<file path="config.mk">
export PLATFORM = asap7
export DESIGN_NAME = ctrl_fsm_rv32i_mc
export DESIGN_NICKNAME = d
export VERILOG_FILES = /design/src/rtl/rv32i_pkg.sv /design/src/rtl/rv32i_decoder.sv /design/src/rtl/ctrl_fsm_rv32i_mc.sv
export SDC_FILE = /design/constraint.sdc
export NUM_CORES = 1
export LEC_CHECK = 0
export BUFFER_PORTS_ARGS = -buffer_cell BUFx2_ASAP7_75t_R
export CORE_MARGIN = 3
export CORE_UTILIZATION = 54
export CORNER = BC
export DETAILED_ROUTE_END_ITERATION = 16
export PLACE_DENSITY = 0.79
export SYNTH_ARGS = -nofsm -noshare
export SYNTH_HDL_FRONTEND = slang
export SYNTH_SLANG_ARGS = --single-unit
</file>
<file path="constraint.sdc">
# times in ps, capacitances in fF
create_clock -name clk -period 220 [get_ports clk]
set_input_delay 22 -clock clk [delete_from_list [all_inputs] [get_ports clk]]
set_output_delay 22 -clock clk [all_outputs]
set_load 2 [all_outputs]
</file>
<file path="src/rtl/rv32i_pkg.sv">
// Shared definitions for the multi-cycle RV32I control FSM: state
// encoding, opcode constants, and the layout/encodings of the decode bundle.
package rv32i_pkg;

    typedef enum logic [2:0] {
        ST_FETCH  = 3'd0,
        ST_DECODE = 3'd1,
        ST_EXEC   = 3'd2,
        ST_MEM    = 3'd3,
        ST_MULDIV = 3'd4,
        ST_WB     = 3'd5,
        ST_HALT   = 3'd6
    } state_e;

    localparam logic [6:0] OPC_OP     = 7'h33;
    localparam logic [6:0] OPC_OP_IMM = 7'h13;
    localparam logic [6:0] OPC_LOAD   = 7'h03;
    localparam logic [6:0] OPC_STORE  = 7'h23;
    localparam logic [6:0] OPC_BRANCH = 7'h63;
    localparam logic [6:0] OPC_JAL    = 7'h6F;
    localparam logic [6:0] OPC_JALR   = 7'h67;
    localparam logic [6:0] OPC_LUI    = 7'h37;
    localparam logic [6:0] OPC_AUIPC  = 7'h17;

    localparam logic [6:0] F7_BASE   = 7'h00;
    localparam logic [6:0] F7_ALT    = 7'h20;
    localparam logic [6:0] F7_MULDIV = 7'h01;

    // Decode bundle width and field LSB offsets (MSB-first packing below)
    localparam int CTRL_W             = 26;
    localparam int CTRL_ALU1SRC_LSB   = 25;
    localparam int CTRL_ALU2SRC_LSB   = 24;
    localparam int CTRL_IMMTYPE_LSB   = 21;
    localparam int CTRL_ALUTYPE_LSB   = 19;
    localparam int CTRL_ADTYPE_LSB    = 18;
    localparam int CTRL_GATYPE_LSB    = 16;
    localparam int CTRL_SHIFTYPE_LSB  = 14;
    localparam int CTRL_SLTYPE_LSB    = 13;
    localparam int CTRL_RDTYPE_LSB    = 11;
    localparam int CTRL_LOADTYPE_LSB  = 8;
    localparam int CTRL_STORE_LSB     = 7;
    localparam int CTRL_STORETYPE_LSB = 5;
    localparam int CTRL_BRANCH_LSB    = 4;
    localparam int CTRL_BRTYPE_LSB    = 1;
    localparam int CTRL_JUMP_LSB      = 0;

    // Immediate formats
    localparam logic [2:0] IMM_I = 3'd0;
    localparam logic [2:0] IMM_S = 3'd1;
    localparam logic [2:0] IMM_B = 3'd2;
    localparam logic [2:0] IMM_U = 3'd3;
    localparam logic [2:0] IMM_J = 3'd4;

    // ALU unit select
    localparam logic [1:0] ALU_ADD   = 2'd0;
    localparam logic [1:0] ALU_GATE  = 2'd1;
    localparam logic [1:0] ALU_SHIFT = 2'd2;
    localparam logic [1:0] ALU_SLT   = 2'd3;

    // Logic gate select
    localparam logic [1:0] GATE_AND = 2'd0;
    localparam logic [1:0] GATE_OR  = 2'd1;
    localparam logic [1:0] GATE_XOR = 2'd2;

    // Shifter select
    localparam logic [1:0] SH_SLL = 2'd0;
    localparam logic [1:0] SH_SRL = 2'd1;
    localparam logic [1:0] SH_SRA = 2'd2;

    // Register-file write source
    localparam logic [1:0] RD_ALU = 2'd0;
    localparam logic [1:0] RD_MEM = 2'd1;
    localparam logic [1:0] RD_PC4 = 2'd2;
    localparam logic [1:0] RD_IMM = 2'd3;

    typedef struct packed {
        logic       alu1src;    // 0: rs1, 1: PC
        logic       alu2src;    // 0: rs2, 1: immediate
        logic [2:0] immtype;
        logic [1:0] alutype;
        logic       adtype;     // 0: add, 1: subtract
        logic [1:0] gatype;
        logic [1:0] shiftype;
        logic       sltype;     // 0: signed, 1: unsigned compare
        logic [1:0] rdtype;
        logic [2:0] loadtype;   // funct3 of the load
        logic       store;
        logic [1:0] storetype;  // funct3[1:0] of the store
        logic       branch;
        logic [2:0] branchtype; // funct3 of the branch
        logic       jump;
    } ctrl_t;

    localparam ctrl_t CTRL_NOP = ctrl_t'(26'd0);

    function automatic logic load_f3_ok(input logic [2:0] f3);
        return (f3 != 3'b011) && (f3 != 3'b110) && (f3 != 3'b111);
    endfunction

    function automatic logic store_f3_ok(input logic [2:0] f3);
        return (f3[2] == 1'b0) && (f3[1:0] != 2'b11);
    endfunction

    function automatic logic branch_f3_ok(input logic [2:0] f3);
        return (f3 != 3'b010) && (f3 != 3'b011);
    endfunction

    // ALU-class control for OP / OP-IMM; alt selects SUB or SRA(I)
    function automatic ctrl_t alu_ctrl(input logic [2:0] f3, input logic alt,
                                       input logic use_imm);
        ctrl_t c;
        c         = CTRL_NOP;
        c.alu2src = use_imm;
        c.immtype = IMM_I;
        c.rdtype  = RD_ALU;
        case (f3)
            3'b000: begin c.alutype = ALU_ADD;   c.adtype   = alt;    end
            3'b001: begin c.alutype = ALU_SHIFT; c.shiftype = SH_SLL; end
            3'b010: begin c.alutype = ALU_SLT;   c.sltype   = 1'b0;   end
            3'b011: begin c.alutype = ALU_SLT;   c.sltype   = 1'b1;   end
            3'b100: begin c.alutype = ALU_GATE;  c.gatype   = GATE_XOR; end
            3'b101: begin c.alutype = ALU_SHIFT; c.shiftype = alt ? SH_SRA : SH_SRL; end
            3'b110: begin c.alutype = ALU_GATE;  c.gatype   = GATE_OR;  end
            3'b111: begin c.alutype = ALU_GATE;  c.gatype   = GATE_AND; end
            default: c = CTRL_NOP;
        endcase
        return c;
    endfunction

endpackage

</file>
<file path="src/rtl/rv32i_decoder.sv">
// Combinational RV32I(+M) decoder: instruction word to control bundle,
// mul/div operation code and an illegal-instruction flag.
import rv32i_pkg::*;

module rv32i_decoder #(
    parameter bit ENABLE_M = 1'b0
) (
    input  logic [31:0] instr_i,
    output ctrl_t       ctrl_o,
    output logic [2:0]  md_op_o,
    output logic        is_md_o,
    output logic        illegal_o
);

    logic [6:0] opcode_s;
    logic [2:0] funct3_s;
    logic [6:0] funct7_s;
    logic       unused_fields_s;

    assign opcode_s = instr_i[6:0];
    assign funct3_s = instr_i[14:12];
    assign funct7_s = instr_i[31:25];
    // Register and immediate fields do not influence control decode
    assign unused_fields_s = ^{instr_i[24:15], instr_i[11:7]};

    // Decode opcode/funct fields into the control bundle and legality
    always_comb begin
        ctrl_o    = CTRL_NOP;
        md_op_o   = 3'd0;
        is_md_o   = 1'b0;
        illegal_o = 1'b0;
        case (opcode_s)
            OPC_OP: begin
                if (funct7_s == F7_MULDIV) begin
                    if (ENABLE_M) begin
                        is_md_o = 1'b1;
                        md_op_o = funct3_s;
                    end else begin
                        illegal_o = 1'b1;
                    end
                end else if ((funct7_s == F7_BASE) ||
                             ((funct7_s == F7_ALT) &&
                              ((funct3_s == 3'b000) || (funct3_s == 3'b101)))) begin
                    ctrl_o = alu_ctrl(funct3_s, funct7_s[5], 1'b0);
                end else begin
                    illegal_o = 1'b1;
                end
            end
            OPC_OP_IMM: begin
                if (funct3_s == 3'b001) begin
                    if (funct7_s == F7_BASE) begin
                        ctrl_o = alu_ctrl(funct3_s, 1'b0, 1'b1);
                    end else begin
                        illegal_o = 1'b1;
                    end
                end else if (funct3_s == 3'b101) begin
                    if ((funct7_s == F7_BASE) || (funct7_s == F7_ALT)) begin
                        ctrl_o = alu_ctrl(funct3_s, funct7_s[5], 1'b1);
                    end else begin
                        illegal_o = 1'b1;
                    end
                end else begin
                    // ADDI never subtracts, so funct7 bits are immediate here
                    ctrl_o = alu_ctrl(funct3_s, 1'b0, 1'b1);
                end
            end
            OPC_LOAD: begin
                if (load_f3_ok(funct3_s)) begin
                    ctrl_o.alu2src  = 1'b1;
                    ctrl_o.immtype  = IMM_I;
                    ctrl_o.rdtype   = RD_MEM;
                    ctrl_o.loadtype = funct3_s;
                end else begin
                    illegal_o = 1'b1;
                end
            end
            OPC_STORE: begin
                if (store_f3_ok(funct3_s)) begin
                    ctrl_o.alu2src   = 1'b1;
                    ctrl_o.immtype   = IMM_S;
                    ctrl_o.store     = 1'b1;
                    ctrl_o.storetype = funct3_s[1:0];
                end else begin
                    illegal_o = 1'b1;
                end
            end
            OPC_BRANCH: begin
                if (branch_f3_ok(funct3_s)) begin
                    ctrl_o.immtype    = IMM_B;
                    ctrl_o.adtype     = 1'b1;
                    ctrl_o.branch     = 1'b1;
                    ctrl_o.branchtype = funct3_s;
                end else begin
                    illegal_o = 1'b1;
                end
            end
            OPC_JAL: begin
                ctrl_o.alu1src = 1'b1;
                ctrl_o.alu2src = 1'b1;
                ctrl_o.immtype = IMM_J;
                ctrl_o.rdtype  = RD_PC4;
                ctrl_o.jump    = 1'b1;
            end
            OPC_JALR: begin
                ctrl_o.alu2src = 1'b1;
                ctrl_o.immtype = IMM_I;
                ctrl_o.rdtype  = RD_PC4;
                ctrl_o.jump    = 1'b1;
            end
            OPC_LUI: begin
                ctrl_o.alu2src = 1'b1;
                ctrl_o.immtype = IMM_U;
                ctrl_o.rdtype  = RD_IMM;
            end
            OPC_AUIPC: begin
                ctrl_o.alu1src = 1'b1;
                ctrl_o.alu2src = 1'b1;
                ctrl_o.immtype = IMM_U;
                ctrl_o.rdtype  = RD_ALU;
            end
            default: begin
                illegal_o = 1'b1;
            end
        endcase
    end

endmodule

</file>
<file path="src/rtl/ctrl_fsm_rv32i_mc.sv">
// Multi-cycle RV32I control FSM: sequences fetch/decode/execute/memory/
// mul-div/write-back, guards memory waits with a timeout and latches faults.
import rv32i_pkg::*;

module ctrl_fsm_rv32i_mc #(
    parameter bit          ENABLE_M    = 1'b0,
    parameter int unsigned MEM_TIMEOUT = 15
) (
    input  logic        clk,
    input  logic        rst,
    input  logic [31:0] instr,
    input  logic        imem_ready,
    input  logic        dmem_ready,
    input  logic        md_done,
    output logic        imem_req,
    output logic        dmem_req,
    output logic        md_start,
    output logic        ir_we,
    output logic        pc_we,
    output logic        rf_we,
    output logic [25:0] ctrl,
    output logic [2:0]  md_op,
    output logic        illegal,
    output logic        bus_fault,
    output logic [2:0]  state_o
);

    localparam logic [7:0] TIMEOUT_C = 8'(MEM_TIMEOUT);

    state_e      state_q, state_d;
    logic [7:0]  wait_cnt_q, wait_cnt_d;
    logic [31:0] ir_q, ir_d;
    ctrl_t       ctrl_q, ctrl_d;
    logic [2:0]  md_op_q, md_op_d;
    logic        is_md_q, is_md_d;
    logic        md_busy_q, md_busy_d;
    logic        illegal_q, illegal_d;
    logic        bus_fault_q, bus_fault_d;

    ctrl_t       dec_ctrl_s;
    logic [2:0]  dec_md_op_s;
    logic        dec_is_md_s;
    logic        dec_illegal_s;

    logic        waiting_s;
    logic        ready_s;
    logic [7:0]  wait_inc_s;
    logic        timeout_s;
    logic        is_ldst_s;

    // Decode from the internally captured instruction so instr need only be
    // valid while imem_ready is high
    rv32i_decoder #(
        .ENABLE_M (ENABLE_M)
    ) u_decoder (
        .instr_i   (ir_q),
        .ctrl_o    (dec_ctrl_s),
        .md_op_o   (dec_md_op_s),
        .is_md_o   (dec_is_md_s),
        .illegal_o (dec_illegal_s)
    );

    assign waiting_s  = (state_q == ST_FETCH) || (state_q == ST_MEM);
    assign ready_s    = (state_q == ST_FETCH) ? imem_ready : dmem_ready;
    assign wait_inc_s = wait_cnt_q + 8'd1;
    // A ready arriving on the limit cycle wins over the timeout
    assign timeout_s  = waiting_s && !ready_s && (wait_inc_s == TIMEOUT_C);
    assign is_ldst_s  = (ctrl_q.rdtype == RD_MEM) || ctrl_q.store;

    // State and datapath registers with synchronous active-high reset
    always_ff @(posedge clk) begin
        if (rst) begin
            state_q     <= ST_FETCH;
            wait_cnt_q  <= 8'd0;
            ir_q        <= 32'd0;
            ctrl_q      <= CTRL_NOP;
            md_op_q     <= 3'd0;
            is_md_q     <= 1'b0;
            md_busy_q   <= 1'b0;
            illegal_q   <= 1'b0;
            bus_fault_q <= 1'b0;
        end else begin
            state_q     <= state_d;
            wait_cnt_q  <= wait_cnt_d;
            ir_q        <= ir_d;
            ctrl_q      <= ctrl_d;
            md_op_q     <= md_op_d;
            is_md_q     <= is_md_d;
            md_busy_q   <= md_busy_d;
            illegal_q   <= illegal_d;
            bus_fault_q <= bus_fault_d;
        end
    end

    // Next-state selection
    always_comb begin
        state_d = state_q;
        case (state_q)
            ST_FETCH: begin
                if (imem_ready) begin
                    state_d = ST_DECODE;
                end else if (timeout_s) begin
                    state_d = ST_HALT;
                end else begin
                    state_d = ST_FETCH;
                end
            end
            ST_DECODE: begin
                if (dec_illegal_s) begin
                    state_d = ST_HALT;
                end else begin
                    state_d = ST_EXEC;
                end
            end
            ST_EXEC: begin
                if (is_ldst_s) begin
                    state_d = ST_MEM;
                end else if (is_md_q) begin
                    state_d = ST_MULDIV;
                end else if (ctrl_q.branch) begin
                    state_d = ST_FETCH;
                end else begin
                    state_d = ST_WB;
                end
            end
            ST_MEM: begin
                if (dmem_ready) begin
                    state_d = ctrl_q.store ? ST_FETCH : ST_WB;
                end else if (timeout_s) begin
                    state_d = ST_HALT;
                end else begin
                    state_d = ST_MEM;
                end
            end
            ST_MULDIV: begin
                if (md_done) begin
                    state_d = ST_WB;
                end else begin
                    state_d = ST_MULDIV;
                end
            end
            ST_WB:   state_d = ST_FETCH;
            ST_HALT: state_d = ST_HALT;
            default: state_d = ST_HALT;
        endcase
    end

    // Next values for wait counter, instruction/decode latches and fault flags
    always_comb begin
        ir_d        = ir_q;
        ctrl_d      = ctrl_q;
        md_op_d     = md_op_q;
        is_md_d     = is_md_q;
        illegal_d   = illegal_q;
        bus_fault_d = bus_fault_q;
        md_busy_d   = (state_q == ST_MULDIV);
        // Counter only runs while a memory wait is outstanding, so it is
        // already zero on every entry to FETCH or MEM
        if (waiting_s && !ready_s) begin
            wait_cnt_d = wait_inc_s;
        end else begin
            wait_cnt_d = 8'd0;
        end
        if (timeout_s) begin
            bus_fault_d = 1'b1;
        end else begin
            bus_fault_d = bus_fault_q;
        end
        case (state_q)
            ST_FETCH: begin
                if (imem_ready) begin
                    ir_d = instr;
                end else begin
                    ir_d = ir_q;
                end
            end
            ST_DECODE: begin
                ctrl_d  = dec_ctrl_s;
                md_op_d = dec_md_op_s;
                is_md_d = dec_is_md_s;
                if (dec_illegal_s) begin
                    illegal_d = 1'b1;
                end else begin
                    illegal_d = illegal_q;
                end
            end
            default: begin
                ir_d = ir_q;
            end
        endcase
    end

    // Request and write strobes decoded from the current state
    always_comb begin
        imem_req = 1'b0;
        dmem_req = 1'b0;
        md_start = 1'b0;
        ir_we    = 1'b0;
        pc_we    = 1'b0;
        rf_we    = 1'b0;
        if (rst) begin
            imem_req = 1'b0;
        end else begin
            case (state_q)
                ST_FETCH: begin
                    imem_req = 1'b1;
                    ir_we    = imem_ready;
                end
                ST_EXEC: begin
                    pc_we = ctrl_q.branch;
                end
                ST_MEM: begin
                    dmem_req = 1'b1;
                    pc_we    = dmem_ready && ctrl_q.store;
                end
                ST_MULDIV: begin
                    md_start = !md_busy_q;
                end
                ST_WB: begin
                    pc_we = 1'b1;
                    // x0 is never written, but the PC still advances
                    rf_we = (ir_q[11:7] != 5'd0);
                end
                default: begin
                    imem_req = 1'b0;
                end
            endcase
        end
    end

    assign ctrl      = ctrl_q;
    assign md_op     = md_op_q;
    assign illegal   = illegal_q;
    assign bus_fault = bus_fault_q;
    assign state_o   = state_q;

endmodule

</file>
==> summary.md <==
## Worst setup path
- **destination of the worst register-to-register timing path** state_o[2]$_SDFF_PP0_
- **Critical Path RT** 198 ps
- **arrival time at the worst endpoint** 192 ps
- **logic depth of the worst register-to-register path** 6
- **worst reg-to-reg setup slack** 21 ps
- **critical path type** register to output port
- **Critical Path Source** state_o[0]$_SDFF_PP0_
- **kind of start point of the critical path** register
- **CP max FO** 4
- **worst reg2reg path startpoint** state_o[0]$_SDFF_PP0_
- **critical path capture point type** output port
- **last element of the critical path** pc_we

## Routing
- **number of vias per cell** 6.64
- **number of design rule violations left after detail routing** 0
- **number of antenna-violating nets in the routed design** 0
- **detailed-route via count** 3512
- **average wire per cell in the routed design** 1.93 µm
- **DRT Pass-1 Iters** 4
- **WL final** 1.02 mm
- **First DRT Iteration DRCs** 120

## Yosys
- **synthesis warning total** 1
- **Mapped Avg Cell Area** 0.126 µm²
- **proportion of register bits with asynchronous set or reset after synthesis** 0%
- **synthesized area** 45.6 µm²
- **library cell with the largest summed area after synthesis** DFFHQNx1_ASAP7_75t_R
- **ys flop type** DFFHQNx1_ASAP7_75t_R
- **post-synth cell types** 35
- **Gate Count Post-Synth** 362
- **fraction of post-synthesis cell area in the top cell type by area** 39.7%
- **Seq/Total Area, Yosys** 39.7%
- **flip-flop and latch count after synthesis** 62
- **main area contributors after synthesis** DFFHQNx1_ASAP7_75t_R, OA211x2_ASAP7_75t_R, NAND2x1_ASAP7_75t_R

## Final layout
- **share of final-layout standard cells stronger than drive strength 1** 45.6%
- **Finished Layout Cells** 529
- **core utilization of the finished layout** 69.8%
- **leading cell type in the layout, fill and taps excluded** BUFx2_ASAP7_75t_R
- **layout overhead on the synthesized area** 24.6%
- **cell area after layout** 56.8 µm²
- **most frequent cells in the layout** BUFx2_ASAP7_75t_R, DFFHQNx1_ASAP7_75t_R, INVx1_ASAP7_75t_R
- **number of antenna diodes** 0
- **fin nets** 495

## Clock tree
- **number of buffers created by CTS** 9
- **worst-skew pair later-pin latency** 46 ps
- **master cell of the clock root buffer** BUFx2_ASAP7_75t_R
- **number of buffers between clock root and the deepest sink** 2
- **number of H-tree levels** 3
- **clock tree sinks** 62
- **CTS tree** done
- **clock-pin slew of the registers on the worst-case setup and hold paths** 25 ps

## Global route
- **via count of the first global-routing pass** 3160
- **total gr overflow** 0
- **maximum number of pins on one net before global-route repair** 37
- **first-pass GRT wire length** 1.55 mm
- **global-route total usage across every layer** 5.22%

## Place
- **Port-buffer cells** 63
- **final weighted congestion in routability-driven placement** 0.574
- **half-perimeter wire length of the detailed placement result** 796 µm
- **cell total after placement** 487
- **Post-DP Area** 52.0 µm²

## Pwr
- **worst ir drop on vdd** 10.2 mV
- **P per Cell Area** 34000 mW/mm²
- **standby leakage power** 37.0 nW
- **Power Total** 1.93 mW

## STA
- **Final period util** 97.4%
- **Relative slew margins** 76.1%
- **Fmax** 4.67 GHz
- **final worst clock skew** 4.33 ps
- **fin. max-slew vios** 0
- **hold violation count in the final report** 0
- **minimum clock period after layout** 214 ps
- **post-route setup TNS** 0 ps
- **Setup violations, final** 0
- **Tightest Pin Transition** 76.5 ps

## Floorplanning
- **horizontal die dimension** 15.2 µm
- **Die Outline Area** 231 µm²
- **starting density of the core** 56.0%
- **core box area** 81.3 µm²
- **number of top-level pins** 77
- **die outline height** 15.2 µm
- **num rows** 33

## Run
- **Max Cap Viol** 0

## Worst hold path
- **worst min path class** primary input to register

## Outcome
- **outcome** finished clean

-- per-stage QoR --
step	worst slack [ps]	hold slack [ps]
after floorplan	17.7	26.0
after global placement	20.3	38.2
after detailed placement	18.8	38.3
after CTS	0.387	5.26
after global routing	-0.263	3.37
final	5.75	6.32
-- worst min-delay path by stage --
stage                                      start                     end  slack, ps  cells past startpoint
final                                   instr[9]    ir_q[9]$_SDFFE_PP0P_          6                      3
after global routing                    instr[7]    ir_q[7]$_SDFFE_PP0P_          3                      3
after CTS                               instr[9]    ir_q[9]$_SDFFE_PP0P_          5                      3
after detailed placement  bus_fault$_SDFFE_PP0P_  bus_fault$_SDFFE_PP0P_         38                      1
after global placement    bus_fault$_SDFFE_PP0P_  bus_fault$_SDFFE_PP0P_         38                      1
after floorplan                              rst    md_busy_q$_SDFF_PP0_         26                      2
-- synthesized netlist by cell type, types with 2 or more instances --
cell type / count
AND2x2_ASAP7_75t_R: 14
AND3x1_ASAP7_75t_R: 20
AND4x1_ASAP7_75t_R: 11
AND5x1_ASAP7_75t_R: 5
AO21x1_ASAP7_75t_R: 17
AOI211x1_ASAP7_75t_R: 5
AOI21x1_ASAP7_75t_R: 10
BUFx2_ASAP7_75t_R: 25
DFFHQNx1_ASAP7_75t_R: 62
INVx1_ASAP7_75t_R: 47
NAND2x1_ASAP7_75t_R: 32
NOR2x1_ASAP7_75t_R: 12
OA211x2_ASAP7_75t_R: 28
OA21x2_ASAP7_75t_R: 23
OA22x2_ASAP7_75t_R: 2
OAI21x1_ASAP7_75t_R: 6
OAI22x1_ASAP7_75t_R: 2
OR2x2_ASAP7_75t_R: 2
OR2x4_ASAP7_75t_R: 2
OR3x1_ASAP7_75t_R: 15
OR5x1_ASAP7_75t_R: 7
XOR2x2_ASAP7_75t_R: 2
-- sequential cells by signal, indices dropped and copies added (netlist names) --
| name | count |
|---|---|
| illegal | 1 |
| md_busy_q | 1 |
| state_o | 3 |
| ir_q | 22 |
| bus_fault | 1 |
| wait_cnt_q | 8 |
| ctrl | 26 |
-- cells by family (layout without fill, tap and decap cells) --
group / after synthesis / after routing / share of synthesized area (%)
AO/OA/AOI/OAI: 98 / 98 / 24.7
flip-flops: 62 / 62 / 39.7
XOR/XNOR: 3 / 3 / 1.06
AND/OR/NAND/NOR: 123 / 123 / 25.4
other: 1 / 3 / 0.0960
buffers and inverters: 75 / 174 / 9.06
-- routing by layer --
metal	track usage [%]	routed length, µm	vias to the layer above
M1	-	-	1442
M2	10.4	372	1817
M3	9.85	458	206
M4	3.66	138	47
M5	1.65	52	0
M6	0	0	0
M7	0	0	-
-- timing repair --
item | CTS | global route
setup buffers | 1 | 3
hold buffers | 22 | 0
hold endpoints to repair | 22 | 0
resized for setup | 3 | 6
pin swaps | 0 | 0
gates cloned | 0 | 0
endpoints found under the setup margin | 3 | 4
-- critical path: stages, from the launching register on --
cell	delay, ps
DFFHQNx2_ASAP7_75t_R	52
BUFx6f_ASAP7_75t_R	18
OR3x2_ASAP7_75t_R	30
OA22x2_ASAP7_75t_R	21
AOI21x1_ASAP7_75t_R	9
BUFx3_ASAP7_75t_R	17
-- where the power goes --
part           total, mW  switching, mW  internal (mW)
Clock              0.453          0.164          0.289
Combinational      0.805          0.421          0.384
Sequential         0.673         0.0856          0.587
-- area by class of cell --
| cell class | count | area (µm²) |
|---|---|---|
| tap | 66 | 1.92 |
| timing repair buffer | 109 | 8.54 |
| sequential | 62 | 18.1 |
| inverter | 49 | 2.19 |
| multi-input combinational | 224 | 23.4 |
| clock inverter | 1 | 0.0729 |
| clock buffer | 15 | 2.43 |
| fill | 445 | 24.5 |
| tie | 3 | 0.131 |
Note: power is estimated with default switching activity, not from simulation.
